**src/rtl/dispatch_pkg.sv**
```systemverilog
// Shared dispatch-side definitions: head-slot count, ready-count type and
// the wrap-around pointer adder used by the buffer and the slot mux.
package dispatch_pkg;

  localparam int READY_SLOTS = 3;

  typedef logic [1:0] ready_count_t;

  // Advance a circular pointer by inc entries, wrapping at depth.
  // Callers keep ptr < depth and inc <= depth, so a single conditional
  // subtract is enough and depth need not be a power of two.
  function automatic logic [3:0] wrap_add(input logic [3:0] ptr,
                                          input logic [3:0] inc,
                                          input logic [3:0] depth);
    logic [4:0] sum;
    sum = {1'b0, ptr} + {1'b0, inc};
    if (sum >= {1'b0, depth}) begin
      sum = sum - {1'b0, depth};
    end
    return sum[3:0];
  endfunction

endpackage

```
**src/rtl/ready_head_mux.sv**
```systemverilog
// Head-slot selector: presents the oldest READY_SLOTS entries of the
// circular storage in program order, zeroing slots beyond the ready count.
module ready_head_mux
  import dispatch_pkg::*;
#(
  parameter int INSTR_W = 32,
  parameter int DEPTH   = 4,
  parameter int PTR_W   = $clog2(DEPTH)
) (
  input  logic [PTR_W-1:0]               rd_ptr_i,
  input  logic [DEPTH*INSTR_W-1:0]       storage_i,
  input  logic [1:0]                     ready_count_i,
  output logic [READY_SLOTS*INSTR_W-1:0] slots_o
);

  logic [PTR_W-1:0] idx;

  // Slot k reads entry (rd_ptr + k) wrapped; slots at or above the count read 0.
  always_comb begin
    slots_o = '0;
    idx     = '0;
    for (int k = 0; k < READY_SLOTS; k++) begin
      idx = PTR_W'(wrap_add(4'(rd_ptr_i), 4'(k), 4'(DEPTH)));
      if (2'(k) < ready_count_i) begin
        slots_o[k*INSTR_W +: INSTR_W] = storage_i[idx*INSTR_W +: INSTR_W];
      end
    end
  end

endmodule

```
**src/rtl/ready_instruction_buffer.sv**
```systemverilog
// Circular buffer between decode and dispatch. Accepts one decoded word per
// cycle, exposes up to three oldest entries as ready slots, retires what the
// dispatcher consumed and empties itself on a jump flush.
module ready_instruction_buffer
  import dispatch_pkg::*;
#(
  parameter int INSTR_W = 32,
  parameter int DEPTH   = 4
) (
  input  logic                           main_clk,
  input  logic                           main_rst_n,
  input  logic                           in_valid,
  input  logic [INSTR_W-1:0]             in_instruction,
  output logic                           in_ready,
  output logic [1:0]                     ready_instruction_count_now,
  output logic [READY_SLOTS*INSTR_W-1:0] ready_instructions_extern,
  input  logic [1:0]                     used_ready_instruction_count,
  input  logic                           jump_triggering_now,
  output logic [3:0]                     occupancy
);

  localparam int         PTR_W   = $clog2(DEPTH);
  localparam logic [3:0] DEPTH_C = 4'(DEPTH);

  logic [PTR_W-1:0]         rd_ptr_q, rd_ptr_d;
  logic [PTR_W-1:0]         wr_ptr_q, wr_ptr_d;
  logic [3:0]               count_q, count_d;
  logic                     in_ready_q, in_ready_d;
  ready_count_t             rdy_cnt_q, rdy_cnt_d;
  logic [DEPTH*INSTR_W-1:0] storage_q;

  logic                     push;
  logic [1:0]               pop_n;

  // Handshake and retire amount; a flush squashes both the push and the pop.
  always_comb begin
    push  = in_valid & in_ready_q & ~jump_triggering_now;
    pop_n = 2'd0;
    if (!jump_triggering_now) begin
      pop_n = (used_ready_instruction_count > rdy_cnt_q) ? rdy_cnt_q
                                                         : used_ready_instruction_count;
    end
  end

  // Next pointers, count and the registered status it implies.
  always_comb begin
    rd_ptr_d = rd_ptr_q;
    wr_ptr_d = wr_ptr_q;
    count_d  = count_q;
    if (jump_triggering_now) begin
      rd_ptr_d = '0;
      wr_ptr_d = '0;
      count_d  = 4'd0;
    end else begin
      rd_ptr_d = PTR_W'(wrap_add(4'(rd_ptr_q), {2'b00, pop_n}, DEPTH_C));
      if (push) begin
        wr_ptr_d = PTR_W'(wrap_add(4'(wr_ptr_q), 4'd1, DEPTH_C));
      end
      count_d = count_q + {3'b000, push} - {2'b00, pop_n};
    end
    in_ready_d = (count_d < DEPTH_C);
    rdy_cnt_d  = (count_d > 4'd3) ? 2'd3 : count_d[1:0];
  end

  // Control state with asynchronous active-low reset.
  always_ff @(posedge main_clk or negedge main_rst_n) begin
    if (!main_rst_n) begin
      rd_ptr_q   <= '0;
      wr_ptr_q   <= '0;
      count_q    <= 4'd0;
      in_ready_q <= 1'b0;
      rdy_cnt_q  <= 2'd0;
    end else begin
      rd_ptr_q   <= rd_ptr_d;
      wr_ptr_q   <= wr_ptr_d;
      count_q    <= count_d;
      in_ready_q <= in_ready_d;
      rdy_cnt_q  <= rdy_cnt_d;
    end
  end

  // Instruction storage; contents are only visible through the masked slots, so no reset.
  always_ff @(posedge main_clk) begin
    if (push) begin
      storage_q[wr_ptr_q*INSTR_W +: INSTR_W] <= in_instruction;
    end
  end

  ready_head_mux #(
    .INSTR_W (INSTR_W),
    .DEPTH   (DEPTH),
    .PTR_W   (PTR_W)
  ) u_head_mux (
    .rd_ptr_i      (rd_ptr_q),
    .storage_i     (storage_q),
    .ready_count_i (rdy_cnt_q),
    .slots_o       (ready_instructions_extern)
  );

  assign in_ready                    = in_ready_q;
  assign ready_instruction_count_now = rdy_cnt_q;
  assign occupancy                   = count_q;

`ifndef SYNTHESIS
  // The dispatcher may never consume more slots than were offered.
  used_within_ready : assert property (
    @(posedge main_clk) disable iff (!main_rst_n)
    !jump_triggering_now |-> (used_ready_instruction_count <= rdy_cnt_q)
  ) else $error("dispatcher used %0d slots but only %0d were ready",
                used_ready_instruction_count, rdy_cnt_q);
`endif

endmodule

```
**config.mk**
```make
export PLATFORM = ihp-sg13g2
export DESIGN_NAME = ready_instruction_buffer
export DESIGN_NICKNAME = d
export VERILOG_FILES = /design/src/rtl/dispatch_pkg.sv /design/src/rtl/ready_head_mux.sv /design/src/rtl/ready_instruction_buffer.sv
export SDC_FILE = /design/constraint.sdc
export NUM_CORES = 1
export LEC_CHECK = 0
export ABC_AREA = 0
export BUFFER_PORTS_ARGS = -buffer_cell sg13g2_buf_1
export CAP_MARGIN = 20
export CORE_ASPECT_RATIO = 1.2
export CORE_UTILIZATION = 50
export CTS_CLUSTER_DIAMETER = 150
export DETAILED_ROUTE_END_ITERATION = 12
export GPL_ROUTABILITY_DRIVEN = 0
export PLACE_DENSITY = 0.73
export REMOVE_ABC_BUFFERS = 1
export SYNTH_ARGS = -nofsm -noshare
export SYNTH_HDL_FRONTEND = slang
export SYNTH_SLANG_ARGS = --single-unit
```
**constraint.sdc**
```tcl
create_clock -name main_clk -period 1.54 [get_ports main_clk]
set_input_delay 0.154 -clock main_clk [delete_from_list [all_inputs] [get_ports main_clk]]
set_output_delay 0.154 -clock main_clk [all_outputs]
set_load 0.01 [all_outputs]
```
==> After elaboration in Yosys (flattened, before gate mapping) <==
Cells that the tools add are included.
{ "totals": {"reg_bits": 139, "latchBits": 0, "mem_bits_rw": 0, "romBits": 0, "in_bits": 38, "out_inout_bits": 103, "word_cells": 54, "n_memories": 0} }
{ "op_classes": {"addsub": 12, "multipliers": 0, "n_div": 0, "order_cmp": 11, "eq_ne": 0, "shifts": 5, "n_mux": 16, "n_bitwise": 3, "reduce_logical": 1} }
{ "ops": {"columns": ["cell", "n"], "rows": [
  ["$shiftx A128 B8 Y32", 3],
  ["$bwmux W128", 1],
  ["$shift A32 B34 Y128 const A", 1],
  ["$shiftx A32 B34 Y128", 1],
  ["$mux W32", 3],
  ["$neg A7 Y34", 1],
  ["$mux W2", 11],
  ["$ge A3 B3 Y1 const B", 4],
  ["$sub A2 B1 Y2 const B", 5],
  ["$add A2 B1 Y3 const B", 2],
  ["$add A4 B1 Y4", 1],
  ["$gt A4 B2 Y1 const B", 1],
  ["$lt A1 B2 Y1 const A", 2],
  ["$lt A4 B3 Y1 const B", 1],
  ["$mux W4", 1],
  ["$sub A4 B2 Y4", 1],
  ["$add A2 B2 Y3", 1],
  ["$add A2 B2 Y3 const B", 1],
  ["$ge A2 B3 Y1 const B", 1],
  ["$and A1 B1 Y1", 2],
  ["$gt A2 B2 Y1", 1],
  ["$lt A2 B2 Y1 const A", 1],
  ["$reduce_bool A2 Y1", 1],
  ["$not A1 Y1", 1]
]} }

==> Depth between registers and ports, before layout <==
Gate-level depths: netlist (run 1).
{ "logic_depth": {"ltp_word": 7, "depth_mapped": 8, "ltp_nobuf": 6} }

==> Cells and area by module <==
From an unflattened synthesis (run 1), not the netlist that was laid out.
{ "unflattened": {"hier_cells": 704, "area_unflattened_um2": 14966.9} }
{ "modules_own_cells": {"columns": ["mod", "n_inst", "cells_each", "area_per_inst_um2", "seq_area_each_um2"], "rows": [
  ["ready_instruction_buffer", 1, 370, 10309.4, 6809.4],
  ["ready_head_mux", 1, 334, 4657.6, 0.0]
]} }

==> Worst setup path before layout (run 1) <==
Ideal clock, no wire load.
{ "synth_timing": {"kind": "reg-to-output", "startpoint": "register rd_ptr_q[1]", "endpoint": "output ready_instructions_extern[37]", "arrival_ps": 988, "t_required_ps": 1386, "slack_ps": 398, "stages_incl_launch_ff": 5, "path_buffers": 2, "path_cell_list": "dfrbpq_1 > buf_2 > buf_1 > mux4_1 > and2_1"} }
{ "synth_via": {"elab_chain_cells": 5, "elab_cells_between_ends": 6, "classes_between": "2 x add/sub; 1 x order compare; 1 x shift; 2 x mux"} }
{ "synth_lines": {"columns": ["element", "line", "text"], "rows": [
  ["start: declaration", "ready_instruction_buffer.sv:25", "logic [PTR_W-1:0] rd_ptr_q, rd_ptr_d;"],
  ["start signal: assignment", "ready_instruction_buffer.sv:74", "rd_ptr_q <= rd_ptr_d;"],
  ["$add A2 B1 Y3 (*)", "dispatch_pkg.sv:16", "sum = {1'b0, ptr} + {1'b0, inc};"],
  ["$ge A3 B3 Y1 / $sub A2 B1 Y2 (equally long branches)", "dispatch_pkg.sv:17, dispatch_pkg.sv:18", null],
  ["$mux W2 (*)", "dispatch_pkg.sv:17", "if (sum >= {1'b0, depth}) begin"],
  ["$shiftx A128 B8 Y32 (*)", "ready_head_mux.sv:25", "slots_o[k*INSTR_W +: INSTR_W] = storage_i[idx*INSTR_W +: INSTR_W];"],
  ["$mux W32 (*)", "ready_head_mux.sv:24", "if (2'(k) < ready_count_i) begin"],
  ["end: declaration", "ready_instruction_buffer.sv:16", "output logic [READY_SLOTS*INSTR_W-1:0] ready_instructions_extern,"]
]} }
Mark *: on every way between the ends. The rest lies on a longest branch, timed or not.

==> Worst setup path in the final report (run 1) <==
{ "layout_timing": {"startpoint": "register rd_ptr_q[0]", "endpoint": "output ready_instructions_extern[28]"} }
{ "layout_via": {"elab_chain_cells": 4, "elab_cells_between_ends": 5, "classes_between": "1 x add/sub; 1 x order compare; 1 x shift; 2 x mux"} }
{ "layout_lines": {"columns": ["element", "line"], "rows": [
  ["$ge A2 B3 Y1 / $sub A2 B1 Y2 (equally long branches)", "dispatch_pkg.sv:17, dispatch_pkg.sv:18"],
  ["$mux W2 (*)", "dispatch_pkg.sv:17"],
  ["$shiftx A128 B8 Y32 (*)", "ready_head_mux.sv:25"],
  ["$mux W32 (*)", "ready_head_mux.sv:24"]
]} }
Marked as above.

==> results.py, run 1 <==
metrics = {
    "power": {
        "p_sw_share_pct": 27.8,
        "power.internal_w": 0.0138,
        "p_leak_nw": 760,
        "p_comb_share_pct": 36.2,
        "clkPwrFrac_pct": 23.0,
        "ir_drop_mv": 9.61,
        "seq_power_share_pct": 40.8,
        "p_sw_w": 0.00532,
        "power_density_nw_per_um2": 997,
    },
    "floorplan": {
        "die_h_um": 224,
        "num_rows": 49,
        "io_pins": 141,
        "die_w_um": 192,
        "initial_core_util_pct": 51.0,
        "taps": 0,
        "fp.dieArea_um2": 43000,
        "core_um2": 29100,
    },
    "sta": {
        "worst_pin_slew_ns": 0.341,
        "layout_min_cycle_time_ns": 1.44,
        "hold_viol": 0,
        "final-setup-viol-count": 0,
        "fin_skew_ns": 0.00508,
        "timing.hold.ws_ns": 0.0211,
        "max_slew_margin_pct": 86.4,
        "drv_fanout": 1,
        "fmaxAchievable_mhz": 693,
        "timing.final.crit_share_pct": 93.7,
        "rsz0062_at_grt": "false",
        "finalMaxSlewViolations": 0,
    },
    "synthesis": {
        "synth_flop_cell": "dfrbpq_1",
        "synthMuxAreaShare_pct": 27.9,
        "synth-compound-area-share_pct": 6.96,
        "synth_xor_area_share_pct": 1.08,
        "yosysSeqAreaShare_pct": 45.9,
        "postSynthAreaPerCell_um2": 19.2,
        "synth_area_leaders": "dfrbpq_1 (46%), mux2_1 (20%), mux4_1 (8.2%), nor2_1 (5.2%), a21oi_1 (4.2%)",
        "synth_area_um2": 14800,
        "synthCells": 771,
        "yosysUniqueCellTypes": 34,
        "synth_comb_area_leader": "multiplexers",
        "yosys.area.top_type": "dfrbpq_1",
        "synth_seq_cells": 139,
        "ys_warn_count": 1,
        "synth_top_area_share_pct": 45.9,
        "yosys.area_share.simple_pct": 13.5,
    },
    "placement": {
        "io_buffers": 140,
        "dp_hpwl_mm": 22.7,
    },
    "critical_path": {
        "start_kind": "flip-flop",
        "critical-path-top-delay-family": "buffers and inverters",
        "critPathLaunch": "rd_ptr_q[0]",
        "r2r-start": "in_ready",
        "path_cells": "buf_8 -> buf_2 -> mux2_2 -> o21ai_1 -> nor2_1 -> buf_1",
        "path_buf_inv": 3,
        "worstSetupPathType": "reg2out",
        "cp-end-kind": "output port",
        "crit_required_ns": 1.39,
        "cp_max_fo": 8,
        "cpMaxStageDelayCell": "mux2_2",
        "slowest_delay_ns": 0.21,
        "arrival_ns": 1.29,
    },
    "drt": {
        "drc": 0,
        "via_per_inst": 5.62,
        "drt_wl_total_mm": 29.7,
        "wl_per_cell_um": 25.8,
        "antenna_left": 0,
        "drtIter0Drc": 337,
        "vias": 6467,
        "dr.pass1.iters": 4,
    },
    "clock_network": {
        "clock_latency_ns": 0.37,
        "cts_buffers": 49,
        "cts_tree": "built",
        "cts_sinks": 139,
        "cts_buffer_depth": 3,
        "clkTransAtPathRegs_ns": 0.03,
        "cts_root_buf": "buf_8",
        "h-tree-depth": 5,
    },
    "grt": {
        "gr-usage-metal2_pct": 24.6,
        "grt-ovfl-total": 0,
        "globalRoutemetal3Util_pct": 13.4,
        "grt_pass1_vias": 6622,
        "grtUsagemetal4_pct": 0.0100,
        "grt_use_total_pct": 9.27,
        "busiest_layer": "Metal2",
        "antenna_found_initial": 0,
        "grt_pass1_wl_mm": 46.5,
        "grt_max_degree": 17,
    },
    "status": {
        "failed_checks": "fanout limit",
        "outcome": "complete, but fails checks",
    },
    "job": {
        "drv_cap": 0,
    },
    "finish": {
        "antennaDiodeCount": 0,
        "fin_util_pct": 66.0,
        "synthToLayoutAreaGrowth_pct": 29.4,
        "drive_above_1_share_pct": 11.0,
        "nFillCells": 1376,
        "nets": 1179,
    },
    "worst_hold_path": {
        "hold_path_class": "in2reg",
        "worstHoldStart": "in_instruction[16]",
    },
}
[per-stage QoR]
step                      setup slack (ns)  instance area (µm²)  total power, W  setup TNS [ns]  std cells
after floorplan                      -1.45                15100          0.0127         -130.52        833
after global placement               0.137                17200          0.0142               0       1074
after detailed placement             0.120                17200          0.0144               0       1074
after CTS                          -0.0233                18900          0.0189          -0.118       1142
after global routing              0.000549                19200          0.0202               0       1150
final                               0.0971                19200          0.0191               0       1150
[power groups by stage]
stage	Clock, W	Sequential [W]	Combinational [W]
after detailed placement	0	0.00782	0.00657
after CTS	0.00444	0.00781	0.00669
after floorplan	0	0.00794	0.00476
final	0.00440	0.00781	0.00694
after global placement	0	0.00777	0.00648
after global routing	0.00464	0.00796	0.00760
[cells by family after synthesis]
| family | count (synthesis) |
|---|---|
| AOI/OAI and AO/OA | 110 |
| xor gates and xnor gates | 11 |
| buffers and inverters | 73 |
| DFF | 139 |
| muxes | 193 |
| other | 1 |
| and+or+nand+nor | 244 |
[cell usage after synthesis (2+ instances only)]
cell and count:
buf_1 41, and2_1 35, nor2b_1 32, nand3b_1 4
or3_1 2, buf_8 8, xnor2_1 10, nand2b_1 4
o21ai_1 34, nand3_1 3, and3_1 3, nor3_1 6
nor2_1 107, mux4_1 32, nand2_1 40, mux2_1 161
a21oi_1 68, dfrbpq_1 139, a221oi_1 4, buf_2 15
inv_1 8, a22oi_1 2, nor3_2 2
[layout by cell type (no fill, tap or decap), types with 2 or more instances in the layout]
master / instances
a21oi_1: 63
a21oi_2: 5
a221oi_1: 4
a22oi_1: 2
and2_1: 35
and3_1: 3
buf_1: 185
buf_16: 17
buf_2: 32
buf_4: 7
buf_8: 56
dfrbpq_1: 136
dfrbpq_2: 3
dlygate4sd3_1: 9
inv_1: 19
mux2_1: 160
mux4_1: 32
nand2_1: 39
nand2_2: 2
nand2b_1: 4
nand3_1: 3
nand3b_1: 4
nor2_1: 107
nor2b_1: 32
nor3_1: 6
nor3_2: 2
o21ai_1: 34
or3_1: 2
tiehi: 128
xnor2_1: 10
[layer usage]
layer,vias to the layer above,routed length (µm),share of wire (%)
Metal1,3480,-,-
Metal5,-,24,0.081
Metal3,116,12100,41
Metal2,2868,17000,57
Metal4,3,605,2.0
[path summary, 6_finish.rpt]
check                      depth (start not counted)  slack (ns)                            end
setup / recovery                                   6         0.1  ready_instructions_extern[28]
hold / removal                                     2        0.02                  storage_q[48]
setup reg to reg                                   5        0.13                 storage_q[115]
hold reg to reg                                    1        0.33                  storage_q[52]
max in group asynchronous                          3        0.85                    wr_ptr_q[0]
min in group asynchronous                          2        0.38                   occupancy[3]
[worst reg2reg max path: stages, from the launching register on]
cell and delay, ns:
dfrbpq_1 0.24, nand2_1 0.12, nor2_1 0.17, and3_1 0.40, buf_1 0.20, mux2_1 0.18
[sequential cells by signal (all words and copies together), names as in the netlist]
signal	count
ready_instruction_count_now	2
in_ready	1
wr_ptr_q	2
occupancy	4
rd_ptr_q	2
storage_q	128
[layout make-up]
class | instances | area (µm²) | share of cell area, %
flip-flops and latches | 139 | 6810 | 35.5
inverters | 8 | 43.5 | 0.227
clock buffers | 49 | 1500 | 7.84
tie cells | 128 | 929 | 4.84
multi-input cells | 558 | 7380 | 38.4
repair buffers | 257 | 2470 | 12.9
clock inverters | 11 | 59.9 | 0.312
[repair_timing]
action,in CTS,in global routing
setup endpoints to repair,80,77
setup buffers,4,3
endpoints found under the hold margin,8,7
hold buffers,4,5
cloned,0,0
resized for setup,14,43
pin swaps,2,3
Power figures use the tool's default switching activity.
==> run 2, diff against run 1 <==
--- a/config.mk
+++ b/config.mk
@@ -7,7 +7,6 @@
 export LEC_CHECK = 0
 export ABC_AREA = 0
 export BUFFER_PORTS_ARGS = -buffer_cell sg13g2_buf_1
-export CAP_MARGIN = 20
 export CORE_ASPECT_RATIO = 1.2
 export CORE_UTILIZATION = 50
 export CTS_CLUSTER_DIAMETER = 150
@@ -17,4 +16,5 @@
 export REMOVE_ABC_BUFFERS = 1
 export SYNTH_ARGS = -nofsm -noshare
 export SYNTH_HDL_FRONTEND = slang
+export SYNTH_HIERARCHICAL = 1
 export SYNTH_SLANG_ARGS = --single-unit
==> run 2 against run 1 <==
  * The flow still finishes with violations (fanout limit)
  * Sequential power hardly changed
  * Hold slack got worse by 0.0021 ns
  * Flip-flop and latch count unchanged
  * Combinational power decreased by 3.3%
  * Clock skew rose by 0.0032 ns
  * Synthesized cell count decreased by 8.7%
  * Final cell count shrank 4.8%
  * Largest cell class unchanged
==> results.py, run 2 <==
metrics = {
    "finish": {
        "antennaDiodeCount": 0,
        "final_common_cell": "buf_1",
        "nFillCells": 1411,
        "drive_above_1_share_pct": 14.0,
        "stdcell_count": 1095,
        "synthToLayoutAreaGrowth_pct": 26.2,
        "top_register": "storage_q",
        "layout_common_cells": "buf_1 (166), mux2_1 (161), dfrbpq_1 (135), tiehi (128), o21ai_1 (71)",
        "finalInstanceArea_um2": 18900,
        "nets": 1124,
        "largest_reg_flops": 128,
    },
    "placement": {
        "io_buffers": 140,
        "dp_hpwl_mm": 23.3,
        "dp.cells": 1004,
        "placed_cell_area_um2": 16600,
    },
    "drt": {
        "vias": 6338,
        "antenna_left": 0,
        "wl_metal3_mm": 13.2,
        "drtIter0Drc": 376,
        "routedLengthmetal2_mm": 17.0,
        "route.metal4.wl_um": 941,
        "drc": 0,
        "via_per_inst": 5.79,
        "wl_per_cell_um": 28.4,
        "dr.pass1.iters": 5,
        "drt_wl_total_mm": 31.1,
    },
    "floorplan": {
        "taps": 0,
        "num_rows": 49,
        "io_pins": 141,
        "die_h_um": 225,
        "core_um2": 29200,
        "fp.dieArea_um2": 43300,
        "die_w_um": 193,
        "initial_core_util_pct": 51.3,
    },
    "synthesis": {
        "synth_seq_cells": 139,
        "yosysUniqueCellTypes": 34,
        "yosysSeqAreaShare_pct": 45.5,
        "synth.most_common_cell": "mux2_1",
        "synth_common_cells": "mux2_1 (162), dfrbpq_1 (139), o21ai_1 (71), a21oi_1 (38)",
        "yosys.area.top_type": "dfrbpq_1",
        "synthCells": 704,
        "synth_area_leaders": "dfrbpq_1 (45%), mux2_1 (20%), mux4_1 (8.1%), buf_8 (4.7%), o21ai_1 (4.3%)",
        "synth_area_um2": 15000,
        "synth_comb_area_leader": "multiplexers",
        "synth_top_area_share_pct": 45.5,
        "synthMuxAreaShare_pct": 27.8,
        "ys_warn_count": 4,
        "synth_flop_cell": "dfrbpq_1",
        "yosys.area_share.simple_pct": 11.0,
        "postSynthAreaPerCell_um2": 21.3,
        "synth-compound-area-share_pct": 7.30,
        "synth_xor_area_share_pct": 0.873,
    },
    "sta": {
        "hold_viol": 0,
        "fmaxAchievable_mhz": 667,
        "drv_fanout": 1,
        "layout_min_cycle_time_ns": 1.50,
        "max_slew_margin_pct": 87.7,
        "final-setup-viol-count": 0,
        "worst_pin_slew_ns": 0.308,
        "rsz0062_at_grt": "true",
        "fin_skew_ns": 0.00830,
        "timing.final.crit_share_pct": 97.4,
        "finalMaxSlewViolations": 0,
    },
    "critical_path": {
        "crit_required_ns": 1.39,
        "cpMaxStageDelayCell": "dfrbpq_2",
        "slowest_delay_ns": 0.22,
        "critical-path-top-delay-family": "buffers and inverters",
        "path_buf_inv": 5,
        "path_cells": "buf_8 -> nand3b_1 -> buf_8 -> buf_1 -> buf_1 -> o21ai_1 -> buf_2",
        "cp-end-kind": "output port",
        "start_kind": "flip-flop",
        "arrival_ns": 1.35,
        "worstSetupPathType": "reg2out",
        "cp_max_fo": 7,
    },
    "power": {
        "p_leak_nw": 782,
        "power_w": 0.0189,
        "power_density_nw_per_um2": 1000,
        "ir_drop_mv": 11.4,
    },
    "grt": {
        "grt_max_degree": 17,
        "grt_pass1_vias": 6598,
        "grt-ovfl-total": 0,
        "grt_pass1_wl_mm": 47.2,
        "antenna_found_initial": 0,
        "grt_use_total_pct": 9.50,
    },
    "clock_network": {
        "h-tree-depth": 5,
        "cts_sinks": 139,
        "clock_latency_ns": 0.37,
        "cts_root_buf": "buf_8",
        "cts_tree": "built",
        "cts_buffers": 49,
        "clkTransAtPathRegs_ns": 0.03,
        "cts_buffer_depth": 3,
    },
    "worst_hold_path": {
        "hold_path_class": "in2reg",
    },
    "status": {
        "outcome": "complete, but fails checks",
        "failed_checks": "fanout limit",
    },
    "job": {
        "drv_cap": 0,
    },
}
[run 2: changes by cell type after synthesis, sizes merged, moves of 3 or more]
| cell | change |
|---|---|
| a21o | +3 |
| a21oi | -30 |
| buf | -9 |
| inv | -3 |
| nand2 | -10 |
| nand2b | +24 |
| nand3 | +20 |
| nor2 | -94 |
| nor2b | +3 |
| nor3 | -4 |
| o21ai | +37 |
| xnor2 | -5 |
| xor2 | +3 |
[run 2: final cells by class]
| class | count | area [µm²] | area share (%) |
|---|---|---|---|
| multi-input cells | 503 | 7080 | 37.5 |
| flip-flops and latches | 139 | 6820 | 36.1 |
| repair buffers | 260 | 2480 | 13.1 |
| clock buffers | 49 | 1500 | 7.96 |
| tie cells | 128 | 929 | 4.92 |
| clock inverters | 11 | 59.9 | 0.317 |
| inverters | 5 | 29.0 | 0.154 |
[run 2: worst paths after layout]
path | from | endpoint | slack, ns | cells after the start
min in group asynchronous | main_rst_n | occupancy[2] | 0.39 | 2
max reg2reg | ready_instruction_count_now[1] | ready_instruction_count_now[1] | 0.18 | 7
min | in_instruction[10] | storage_q[74] | 0.02 | 2
min reg2reg | storage_q[68] | storage_q[68] | 0.33 | 1
max in group asynchronous | main_rst_n | ready_instruction_count_now[1] | 0.85 | 3
max | ready_instruction_count_now[1] | ready_instructions_extern[95] | 0.04 | 7
[run 2: metal layers]
layer | global-route usage (%) | share of wire (%)
Metal2 | 23.9 | 55
Metal3 | 14.7 | 42
Metal4 | 0.230 | 3.0
Metal5 | 0 | 0.026
[run 2: report_power, final]
part | switching (W) | internal [W] | total [W]
sequential | 0.000814 | 0.00697 | 0.00778
combinational | 0.00298 | 0.00373 | 0.00671
clock | 0.00132 | 0.00310 | 0.00442
total | 0.00511 | 0.0138 | 0.0189
[run 2: logic make-up after synthesis]
logic type	Yosys count
xor gates and xnor gates	9
and+or+nand+nor	183
other	1
AOI/OAI and AO/OA	117
DFF	139
muxes	194
buffers and inverters	61
[run 2: timing repair]
action                                  4_1_cts  5_1_grt
pin swaps                                     2        9
setup buffers                                11       12
hold endpoints to repair                      1       26
hold buffers                                  1       10
endpoints found under the setup margin       88       83
gates cloned                                  0        0
gates resized for setup                      20       78
[run 2: through the flow]
stage / util, % / hold WS [ns] / setup WS (ns) / setup TNS [ns]
detailed placement: 56.9 / 0.320 / 0.154 / 0
global placement: 56.9 / 0.318 / 0.172 / 0
global route: 64.8 / 0.000111 / -0.0661 / -0.579
CTS: 62.8 / 0.000571 / 0.00616 / 0
finish: 64.8 / 0.0190 / 0.0406 / 0
floorplan: - / 0.210 / -1.22 / -119.83
